**src/rtl/lfsr_pkg.sv**
```systemverilog
// Shared types and constants for the LFSR stream generator.
package lfsr_pkg;

    typedef enum logic [1:0] {WARM, RUN, RECOVER} lfsr_state_e;

    localparam logic [9:0]  TAPS_10 = 10'h240;
    localparam logic [15:0] TAPS_16 = 16'hB400;
    localparam logic [31:0] TAPS_32 = 32'h80200003;

    // Lock-up value, zero-extended to 32 bits: all-ones for XNOR, all-zeros for XOR.
    function automatic logic [31:0] lfsr_lockup_val(input int width, input logic mode);
        if (mode) begin
            return 32'hFFFF_FFFF >> (32 - width);
        end
        return 32'h0;
    endfunction

endpackage

```
**src/rtl/lfsr_feedback.sv**
```systemverilog
// Combinational Fibonacci feedback: parity of tapped bits, optionally inverted, shifted in at bit 0.
module lfsr_feedback #(
    parameter int               WIDTH = 10,
    parameter logic [WIDTH-1:0] TAPS  = 10'h240
) (
    input  logic [WIDTH-1:0] state,
    input  logic             mode_xnor,
    output logic [WIDTH-1:0] next_state
);

    logic fb;

    assign fb         = (^(state & TAPS)) ^ mode_xnor;
    assign next_state = {state[WIDTH-2:0], fb};

endmodule

```
**src/rtl/lfsr_stream_gen.sv**
```systemverilog
// LFSR pseudo-random word stream with seed load and lock-up recovery.
// Period tracking (period_done/period_len) is built only when LFSR_PERIOD_CNT_EN is defined.
module lfsr_stream_gen
    import lfsr_pkg::*;
#(
    parameter int               WIDTH        = 10,
    parameter logic [WIDTH-1:0] TAPS         = 10'h240,
    parameter logic [WIDTH-1:0] RECOVER_SEED = 10'h001
) (
    input  logic             clk,
    input  logic             reset,
    input  logic             mode_xnor,
    input  logic             seed_load,
    input  logic [WIDTH-1:0] seed_in,
    input  logic             out_ready,
    output logic             out_valid,
    output logic [WIDTH-1:0] out_data,
    output logic             lockup,
    output logic             period_done,
    output logic [WIDTH-1:0] period_len
);

    lfsr_state_e      fsm;
    logic [WIDTH-1:0] state;
    logic [WIDTH-1:0] step_state;
    logic [31:0]      lock_full;
    logic             is_lock;
    logic             step;

    lfsr_feedback #(
        .WIDTH (WIDTH),
        .TAPS  (TAPS)
    ) u_feedback (
        .state      (state),
        .mode_xnor  (mode_xnor),
        .next_state (step_state)
    );

    // A word is offered only in RUN and never while the state sits on the lock-up value.
    assign lock_full = lfsr_lockup_val(WIDTH, mode_xnor);
    assign is_lock   = (32'(state) == lock_full);
    assign out_valid = (fsm == RUN) && !is_lock;
    assign step      = out_valid && out_ready;
    assign out_data  = state;

    always_ff @(posedge clk) begin
        if (reset) begin
            fsm    <= WARM;
            state  <= '0;
            lockup <= 1'b0;
        end else begin
            lockup <= 1'b0;
            if (seed_load) begin
                state <= seed_in;
                fsm   <= RUN;
            end else begin
                case (fsm)
                    WARM: fsm <= RUN;
                    RUN: begin
                        if (is_lock) begin
                            fsm    <= RECOVER;
                            lockup <= 1'b1;
                        end else if (out_ready) begin
                            state <= step_state;
                        end
                    end
                    RECOVER: begin
                        state <= RECOVER_SEED;
                        fsm   <= RUN;
                    end
                    default: fsm <= WARM;
                endcase
            end
        end
    end

`ifdef LFSR_PERIOD_CNT_EN
    logic [WIDTH-1:0] ref_state;
    logic [WIDTH-1:0] cnt;
    logic [WIDTH-1:0] cnt_inc;

    // Saturating increment so a sequence that never returns cannot fake a period.
    assign cnt_inc = (cnt == '1) ? cnt : cnt + WIDTH'(1);

    always_ff @(posedge clk) begin
        if (reset) begin
            ref_state   <= '0;
            cnt         <= '0;
            period_len  <= '0;
            period_done <= 1'b0;
        end else begin
            period_done <= 1'b0;
            if (seed_load) begin
                ref_state <= seed_in;
                cnt       <= '0;
            end else if (fsm == RECOVER) begin
                ref_state <= RECOVER_SEED;
                cnt       <= '0;
            end else if (step) begin
                if (step_state == ref_state) begin
                    period_len  <= cnt_inc;
                    period_done <= 1'b1;
                    cnt         <= '0;
                end else begin
                    cnt <= cnt_inc;
                end
            end
        end
    end
`else
    assign period_done = 1'b0;
    assign period_len  = '0;
`endif

endmodule

```
**config.mk**
```make
export PLATFORM = asap7
export DESIGN_NAME = lfsr_stream_gen
export DESIGN_NICKNAME = d
export VERILOG_FILES = /design/src/rtl/lfsr_pkg.sv /design/src/rtl/lfsr_feedback.sv /design/src/rtl/lfsr_stream_gen.sv
export SDC_FILE = /design/constraint.sdc
export NUM_CORES = 1
export LEC_CHECK = 0
export BUFFER_PORTS_ARGS = -buffer_cell BUFx4_ASAP7_75t_R
export CORE_MARGIN = 2.5
export CORE_UTILIZATION = 50
export CORNER = BC
export CTS_CLUSTER_DIAMETER = 15
export CTS_CLUSTER_SIZE = 28
export DETAILED_ROUTE_END_ITERATION = 10
export PLACE_DENSITY = 0.8
export RECOVER_POWER = 25
export SETUP_SLACK_MARGIN = 2.0
export SYNTH_ARGS = -nofsm -noshare
export SYNTH_HDL_FRONTEND = slang
export SYNTH_SLANG_ARGS = --single-unit
```
**constraint.sdc**
```tcl
# times in ps, capacitances in fF
create_clock -name clk -period 200 [get_ports clk]
set_input_delay 10 -clock clk [delete_from_list [all_inputs] [get_ports clk]]
set_output_delay 10 -clock clk [all_outputs]
set_load 2 [all_outputs]
```
# --- Word level (Yosys, flattened, before mapping) ---
# Index checks and enable logic that the tools add are counted.
classes:
  order_cmp: 0
  addsub: 0
  n_div: 0
  n_eq_ne: 7
  shift: 0
  reduce_logical: 9
  n_mul: 0
  muxes: 11
  bitwise: 2
op_table:
  columns: ["op", "count"]
  rows:
  - ["$mux W32", 2]
  - ["$eq A10 B32 Y1", 1]
  - ["$mux W10", 3]
  - ["$pmux W10 S2", 1]
  - ["$reduce_xor A10 Y1", 1]
  - ["$ne A3 B3 Y1 const B", 3]
  - ["$pmux W2 S2", 1]
  - ["$reduce_or A2 Y1", 2]
  - ["$mux W1", 3]
  - ["$reduce_and A3 Y1", 1]
  - ["$reduce_bool A3 Y1", 1]
  - ["$reduce_or A3 Y1", 1]
  - ["$eq A2 B1 Y1 const B", 1]
  - ["$eq A2 B2 Y1 const B", 1]
  - ["$logic_not A2 Y1", 1]
  - ["$mux W2", 1]
  - ["$ne A2 B2 Y1 const B", 1]
  - ["$logic_and A1 B1 Y1", 1]
  - ["$logic_not A1 Y1", 1]
  - ["$not A1 Y1", 1]
  - ["$xor A1 B1 Y1", 1]
word_totals:
  in_bits: 15
  n_memories: 0
  mem_bits_ro: 0
  mem_bits_rw: 0
  latchBits: 0
  output_inout_bits: 23
  regBits: 13

# --- Depth between registers and ports, before layout ---
# Gate-level depths: netlist of run 1.
logic_depth:
  word_depth: 6
  ltp_mapped: 7
  mapped_depth_nobuf: 5

# --- Cells and area by module ---
# From an unflattened synthesis of run 1, not the netlist that was laid out.
hier_totals:
  hier_cells: 121
  area_unflattened_um2: 13.486
by_module_without_submodules:
  columns: ["module", "seq_area_each_um2", "n_inst", "cells_each", "area_each_um2"]
  rows:
  - ["lfsr_stream_gen", 3.791, 1, 109, 12.408]
  - ["lfsr_feedback", 0.000, 1, 12, 1.079]

# --- Worst setup path before layout of run 1 ---
# Ideal clock, no wire load.
synth_timing:
  path_kind: "reg-to-reg"
  from: "register state[0] (netlist: out_data[0])"
  to: "register state[6] (netlist: out_data[6])"
  n_path_buf: 1
  path_stages_with_launch: 7
  required_ps: 184.9
  synth_period_minus_slack_ps: 177.9
  t_arrival_ps: 162.8
  slack_ps: 22.1
  setup_ps: 15.1
  cell_sequence: "DFFHQNx1 AND4x1 AND5x2 AO21x1 BUFx6f OA211x2 OA21x2"
synth_via:
  elab_chain_len: 3
synth_lines:
  columns: ["item", "line", "text"]
  rows:
  - ["start, declared", "lfsr_stream_gen.sv:24", "logic [WIDTH-1:0] state;"]
  - ["start signal, assigned", "lfsr_stream_gen.sv:54", "state <= seed_in;"]
  - ["start signal, assigned", "lfsr_stream_gen.sv:64", "state <= step_state;"]
  - ["$eq A10 B32 Y1", "lfsr_stream_gen.sv:41", "assign is_lock = (32'(state) == lock_full);"]
  - ["$ne A3 B3 Y1 (no line)", null, null]
  - ["$reduce_and A3 Y1 (no line)", null, null]
# Every way passes these cells.
# A chain may end at the register's enable or synchronous reset.

# --- Final worst setup path of run 1 ---
layout_timing:
  from: "register state[7] (netlist: out_data[7])"
  to: "output port out_valid"
layout_via:
  elab_chain_len: 3
layout_lines:
  columns: ["item", "line", "text"]
  rows:
  - ["$eq A10 B32 Y1", "lfsr_stream_gen.sv:41", null]
  - ["$logic_not A1 Y1", "lfsr_stream_gen.sv:42", "assign out_valid = (fsm == RUN) && !is_lock;"]
  - ["$logic_and A1 B1 Y1", "lfsr_stream_gen.sv:42", null]
  - ["end, declared", "lfsr_stream_gen.sv:16", "output logic out_valid,"]
# Every way passes these cells.

==> results.sh, run 1 <==
export IMPL_cp_required_ps=190
export IMPL_dr_wl_m3_um=155
export IMPL_startpoint_type="flop"
export IMPL_track_usage_pct=3.972
export IMPL_fin_crit_ps=191.6
export IMPL_switching_share_pct=31.86
export IMPL_post_route_drc_count=0
export IMPL_fin_cells=175
export IMPL_synth_area_leader_cell="DFFHQNx1"
export IMPL_dp_cells=169
export IMPL_drt_m2_wl_um=110
export IMPL_globalRoute_totalOverflow=0
export IMPL_clk_pin_slew_worst_paths_ps=19
export IMPL_core_area_sq_um=24.93
export IMPL_synth_ff_type="DFFHQNx1"
export IMPL_period_share_pct=95.82
export IMPL_criticalPathCategory="flop to output pin"
export IMPL_tns_ps=0
export IMPL_die_width_um=10.20
export IMPL_clockBufferDepth=2
export IMPL_avgSynthCellArea_sq_um=0.1209
export IMPL_yosys_warnings=1
export IMPL_cp_slowest_cell="DFFHQNx1"
export IMPL_dieArea_sq_um=104.1
export IMPL_num_fill_cells=132
export IMPL_power_switching_mw=0.08813
export IMPL_wirelength_um=336
export IMPL_p_comb_share_pct=36.4
export IMPL_dp_hpwl_um=273.8
export IMPL_yosysTopAreaCellShare_pct=27.99
export IMPL_tightest_slew_ps=90.17
export IMPL_clock_latency_ps=31
export IMPL_cp_max_fo=3
export IMPL_cts_tree="built"
export IMPL_p_leak_nw=9.225
export IMPL_ant_nets=0
export IMPL_firstDrtPassIters=2
export IMPL_p_clk_share_pct=22.2
export IMPL_cts_sinks=13
export IMPL_finalSetupViolCount=0
export IMPL_grt_pass1_wl_um=513
export IMPL_ys_ff_latch=13
export IMPL_initial_core_util_pct=54.33
export IMPL_dp_slack_ps=10.10
export IMPL_route_m4_wl_um=41
export IMPL_synth_area_top_cells="DFFHQNx1 28%, AO221x1 11%, OA211x2 7.8%"
export IMPL_ir_worst_vdd_mv=7.743
export IMPL_clock_skew_ps=2.274
export IMPL_crit_arrival_ps=182
export IMPL_num_antenna_cells=0
export IMPL_yosysSeqAreaShare_pct=27.99
export IMPL_power_density_mw_per_mm2=16340
export IMPL_utilization_pct=67.89
export IMPL_finalHoldViolCount=0
export IMPL_grt_setup_unrepaired="no"
export IMPL_setup_ws_ps=8.355
export IMPL_intPower_mw=0.1885
export IMPL_rows=18
export IMPL_cts_root_buf="BUFx2"
export IMPL_slew_limit_headroom_pct=71.82
export IMPL_die_h_um=10.20
export IMPL_worst_path_largest_cell_delay_ps=45
export IMPL_maxCapViolations=0
export IMPL_portBuffers=26
export IMPL_power_mw=0.2766
export IMPL_async_flop_share_pct=0
export IMPL_synthMostInstantiatedCell="INVx1"
export IMPL_io_pins=38
export IMPL_max_freq_ghz=5.218
export IMPL_gp_congestion=0.4587
export IMPL_path_cells="AND4x1, AND5x2, AO21x2, NOR2x2, BUFx4"
export IMPL_layout_nets=155
export IMPL_netlist_area_sq_um=13.55
export IMPL_holdCritPathClass="input port to flop"
export IMPL_routed_via_density=6.291
export IMPL_dr_total_vias=1101
export IMPL_cts_buffers=3
export IMPL_dr_first_iter_drc_count=28
export IMPL_power_frac_seq_pct=41.5
export IMPL_status="finished, final reports clean"
export IMPL_grt_pass1_vias=1017
export IMPL_synth_commonest_cells="16 x INVx1, 14 x BUFx2, 13 x DFFHQNx1"
export IMPL_drive_above_1_share_pct=45.32
export IMPL_slew_violations=0
export IMPL_wl_per_cell_um=1.920
export IMPL_synth_distinct_cells=24
export IMPL_h_tree_depth=1
export IMPL_syn_inst=112
export IMPL_areaGrowthSynthToFinish_pct=24.97
export IMPL_cp_end_kind="output pin"
export IMPL_grt_max_degree=25
-- through the flow --
| stage | hold WS [ps] | instance area, sq um |
|---|---|---|
| CTS | 9.005 | 16.93 |
| floorplan | 15.43 | 13.98 |
| detailed placement | 34.96 | 16.46 |
| global placement | 34.36 | 16.46 |
| global route | 8.991 | 16.93 |
| finish | 8.668 | 16.93 |
-- power groups by stage --
stage	clock network [mW]	registers, mW	logic, mW
after floorplan	0	0.117	0.0763
after global placement	0	0.118	0.0983
after detailed placement	0	0.118	0.0988
after CTS	0.0610	0.115	0.101
after global routing	0.0627	0.115	0.105
final	0.0613	0.115	0.101
-- worst paths after layout --
path | startpoint | to | slack (ps) | depth (start not counted)
setup / recovery | out_data[7] | out_valid | 8 | 5
hold / removal | mode_xnor | fsm[1] | 9 | 3
setup reg to reg | out_data[7] | out_data[1] | 13 | 6
hold reg to reg | out_data[0] | out_data[0] | 50 | 2
-- worst max-delay path, delay by kind of cell, from the launching register on --
kind	cells	cell delay [ps]
compound gates	1	17
simple gates	3	68
buf+inv	1	20
flops	1	45
-- cells by family (layout without fill, tap and decap cells) --
family | Yosys count | in the layout | share of synthesized area [%]
other | 1 | 11 | 0.3229
AND/OR/NAND/NOR | 18 | 18 | 15.07
XOR/XNOR | 2 | 2 | 2.368
AO/OA/AOI/OAI | 45 | 45 | 38.75
flip-flops | 13 | 13 | 27.99
buffers and inverters | 33 | 50 | 15.50
-- area by class of cell --
type | instances | area [sq um] | share of cell area [%]
Clock buffer | 4 | 0.2916 | 1.723
Inverter | 16 | 0.6998 | 4.134
Multi-Input combinational cell | 65 | 7.625 | 45.05
Sequential cell | 13 | 3.791 | 22.39
Tap cell | 36 | 1.050 | 6.202
Tie cell | 11 | 0.4811 | 2.842
Timing Repair Buffer | 30 | 2.989 | 17.66
-- cell usage in the layout, fill, tap and decap left out --
cell and instances:
AOI21x1 1, OR4x1 3, TIELOx1 11, BUFx4 26, OAI21x1 1, NOR2x1 3
BUFx3 3, BUFx2 5, AO221x1 10, OR2x2 3, INVx1 16, OA211x2 9
XNOR2x2 2, NOR2x2 1, OA21x2 10, NOR3x1 1, AND5x2 1, AOI211x1 3
OR3x1 2, AO21x2 1, DFFHQNx1 13, AND4x1 2, OR4x2 1, AO21x1 10
AND4x2 1
-- registers in the layout, indices dropped and copies added (netlist names) --
signal    cells
out_data     10
fsm           2
lockup        1
-- timing repair --
item	in CTS	in global routing
resized for setup	1	0
hold endpoints to repair	1	0
hold buffers	1	0
setup buffers	2	0
setup endpoints to repair	1	0
-- routing by layer --
metal  global-route usage (%)  up-vias  share of wire, %
M7                          0        -                 0
M6                          0        0                 0
M5                      2.042        0               8.3
M4                      2.534       26                12
M3                      7.808       71                46
M2                      7.116      563                33
M1                          -      441                 -
(Power assumes the default switching activity.)
==> run 2, diff against run 1 <==
--- a/config.mk
+++ b/config.mk
@@ -7,12 +7,12 @@
 export LEC_CHECK = 0
 export BUFFER_PORTS_ARGS = -buffer_cell BUFx4_ASAP7_75t_R
 export CORE_MARGIN = 2.5
-export CORE_UTILIZATION = 50
+export CORE_UTILIZATION = 46
 export CORNER = BC
 export CTS_CLUSTER_DIAMETER = 15
 export CTS_CLUSTER_SIZE = 28
 export DETAILED_ROUTE_END_ITERATION = 10
-export PLACE_DENSITY = 0.8
+export PLACE_DENSITY = 0.75
 export RECOVER_POWER = 25
 export SETUP_SLACK_MARGIN = 2.0
 export SYNTH_ARGS = -nofsm -noshare
==> run 2 against run 1 <==
Worst setup slack improved by 0.48 ps. Clock power decreased by 3.3%. Combinational power barely moved. Largest cell class unchanged.
==> results.sh, run 2 (synthesis gave the netlist of run 1 again) <==
export IMPL_status="finished, final reports clean"
export IMPL_worst_path_largest_cell_delay_ps=45
export IMPL_regArea_sq_um=3.791
export IMPL_dr_first_iter_drc_count=22
export IMPL_dieArea_sq_um=108.7
export IMPL_largest_register_ff_count=10
export IMPL_cts_sinks=13
export IMPL_initial_core_util_pct=49.39
export IMPL_portBuffers=26
export IMPL_core_area_sq_um=27.43
export IMPL_crit_reg2reg_launch="out_data[7]"
export IMPL_grt_pass1_vias=1024
export IMPL_layout_nets=155
export IMPL_wirelength_um=325
export IMPL_drive_above_1_share_pct=45.32
export IMPL_cp_slowest_cell="DFFHQNx1"
export IMPL_multi_input_area_sq_um=7.625
export IMPL_dr_wl_m3_um=144
export IMPL_layout_common_cells="26 x BUFx4, 16 x INVx1, 13 x DFFHQNx1, 11 x TIELOx1"
export IMPL_slew_limit_headroom_pct=71.60
export IMPL_crit_arrival_ps=181
export IMPL_slew_violations=0
export IMPL_io_pins=38
export IMPL_dp_slack_ps=9.695
export IMPL_tns_ps=0
export IMPL_clock_latency_ps=31
export IMPL_die_h_um=10.43
export IMPL_utilization_pct=61.94
export IMPL_areaGrowthSynthToFinish_pct=25.40
export IMPL_holdCritPathClass="input port to flop"
export IMPL_fin_crit_ps=191.2
export IMPL_clockBufferDepth=2
export IMPL_ir_worst_vdd_mv=6.312
export IMPL_max_freq_ghz=5.231
export IMPL_clock_skew_ps=1.703
export IMPL_tightest_slew_ps=90.87
export IMPL_period_share_pct=95.58
export IMPL_startpoint_type="flop"
export IMPL_cp_end_kind="output pin"
export IMPL_firstDrtPassIters=4
export IMPL_cts_buffers=3
export IMPL_maxCapViolations=0
export IMPL_grt_max_degree=25
export IMPL_min_delay_start="mode_xnor"
export IMPL_clk_pin_slew_worst_paths_ps=18
export IMPL_top_layer_used="M5"
export IMPL_r2r_cells=6
export IMPL_setup_ws_ps=8.837
export IMPL_criticalPathCategory="flop to output pin"
export IMPL_final_common_cell="BUFx4"
export IMPL_path_cells="AND4x1, AND5x2, AO21x2, NOR2x2, BUFx4"
export IMPL_finalHoldViolCount=0
export IMPL_route_m4_wl_um=49
export IMPL_timing_rr_end="out_data[3]"
export IMPL_finalSetupViolCount=0
export IMPL_holdPathStages=3
export IMPL_gp_congestion=0.4681
export IMPL_globalRoute_totalOverflow=0
export IMPL_r2r_setup_slack_ps=13
export IMPL_cp_top_family="simple AND/OR/NAND/NOR gates"
export IMPL_grt_setup_unrepaired="no"
export IMPL_num_fill_cells=156
export IMPL_wl_per_cell_um=1.836
export IMPL_post_route_drc_count=0
export IMPL_drt_m2_wl_um=100
export IMPL_path_buf_inv=1
export IMPL_routed_via_density=6.322
export IMPL_num_antenna_cells=0
export IMPL_ant_nets=0
export IMPL_rows=19
export IMPL_dp_hpwl_um=269.4
export IMPL_power_density_mw_per_mm2=16170
export IMPL_track_usage_pct=3.558
export IMPL_cts_tree="built"
export IMPL_die_width_um=10.43
export IMPL_cp_required_ps=190
export IMPL_h_tree_depth=1
export IMPL_cp_max_fo=3
export IMPL_cts_root_buf="BUFx2"
export IMPL_dr_total_vias=1119
export IMPL_p_leak_nw=9.235
export IMPL_grt_pass1_wl_um=495
export IMPL_critical_path_cell_count=5
export IMPL_min_to="lockup"
run 2: per-layer routing:
layer	GRT usage, %	up-vias
M1	-	441
M2	5.969	568
M3	6.567	82
M4	2.852	28
M5	2.254	0
M6	0	0
M7	0	-
run 2: worst max path at each step:
stage                     slack (ps)        start          end
after floorplan                   22  out_data[0]  out_data[6]
after global placement            11  out_data[7]  out_data[3]
after detailed placement          10  out_data[0]    out_valid
after CTS                          9  out_data[7]    out_valid
after global routing               4  out_data[7]    out_valid
final                              9  out_data[7]    out_valid
run 2: worst min-delay path, stage by stage:
cell      delay (ps)
BUFx4             15
XNOR2x2           20
AOI211x1           8
run 2: metrics by stage:
stage | std cells | area [sq um] | power (mW) | hold slack (ps)
after global placement | 171 | 16.52 | 0.2167 | 34.67
after detailed placement | 171 | 16.52 | 0.2171 | 34.43
after CTS | 177 | 16.99 | 0.2753 | 9.930
after global routing | 177 | 16.99 | 0.2820 | 10.77
final | 177 | 16.99 | 0.2747 | 10.45
after floorplan | 122 | 13.98 | 0.1936 | 15.43
run 2: layout make-up:
type                    count  share of cell area [%]
multi-input cells          65                   44.89
tie cells                  11                   2.833
inverters                  16                   4.120
repair buffers             30                   17.60
flip-flops and latches     13                   22.32
well taps                  38                   6.524
clock buffers               4                   1.717
run 2: what timing repair did:
item	in CTS	in global routing
endpoints found under the setup margin	1	0
gates resized for setup	1	0
setup buffers	2	0
hold buffers	1	0
endpoints found under the hold margin	1	0
run 2: power breakdown:
group / internal [mW] / switching [mW] / total, mW / leakage [nW]
logic: 0.0550 / 0.0455 / 0.101 / 6.96
registers: 0.107 / 0.00754 / 0.115 / 2.10
clock network: 0.0266 / 0.0327 / 0.0593 / 0.174
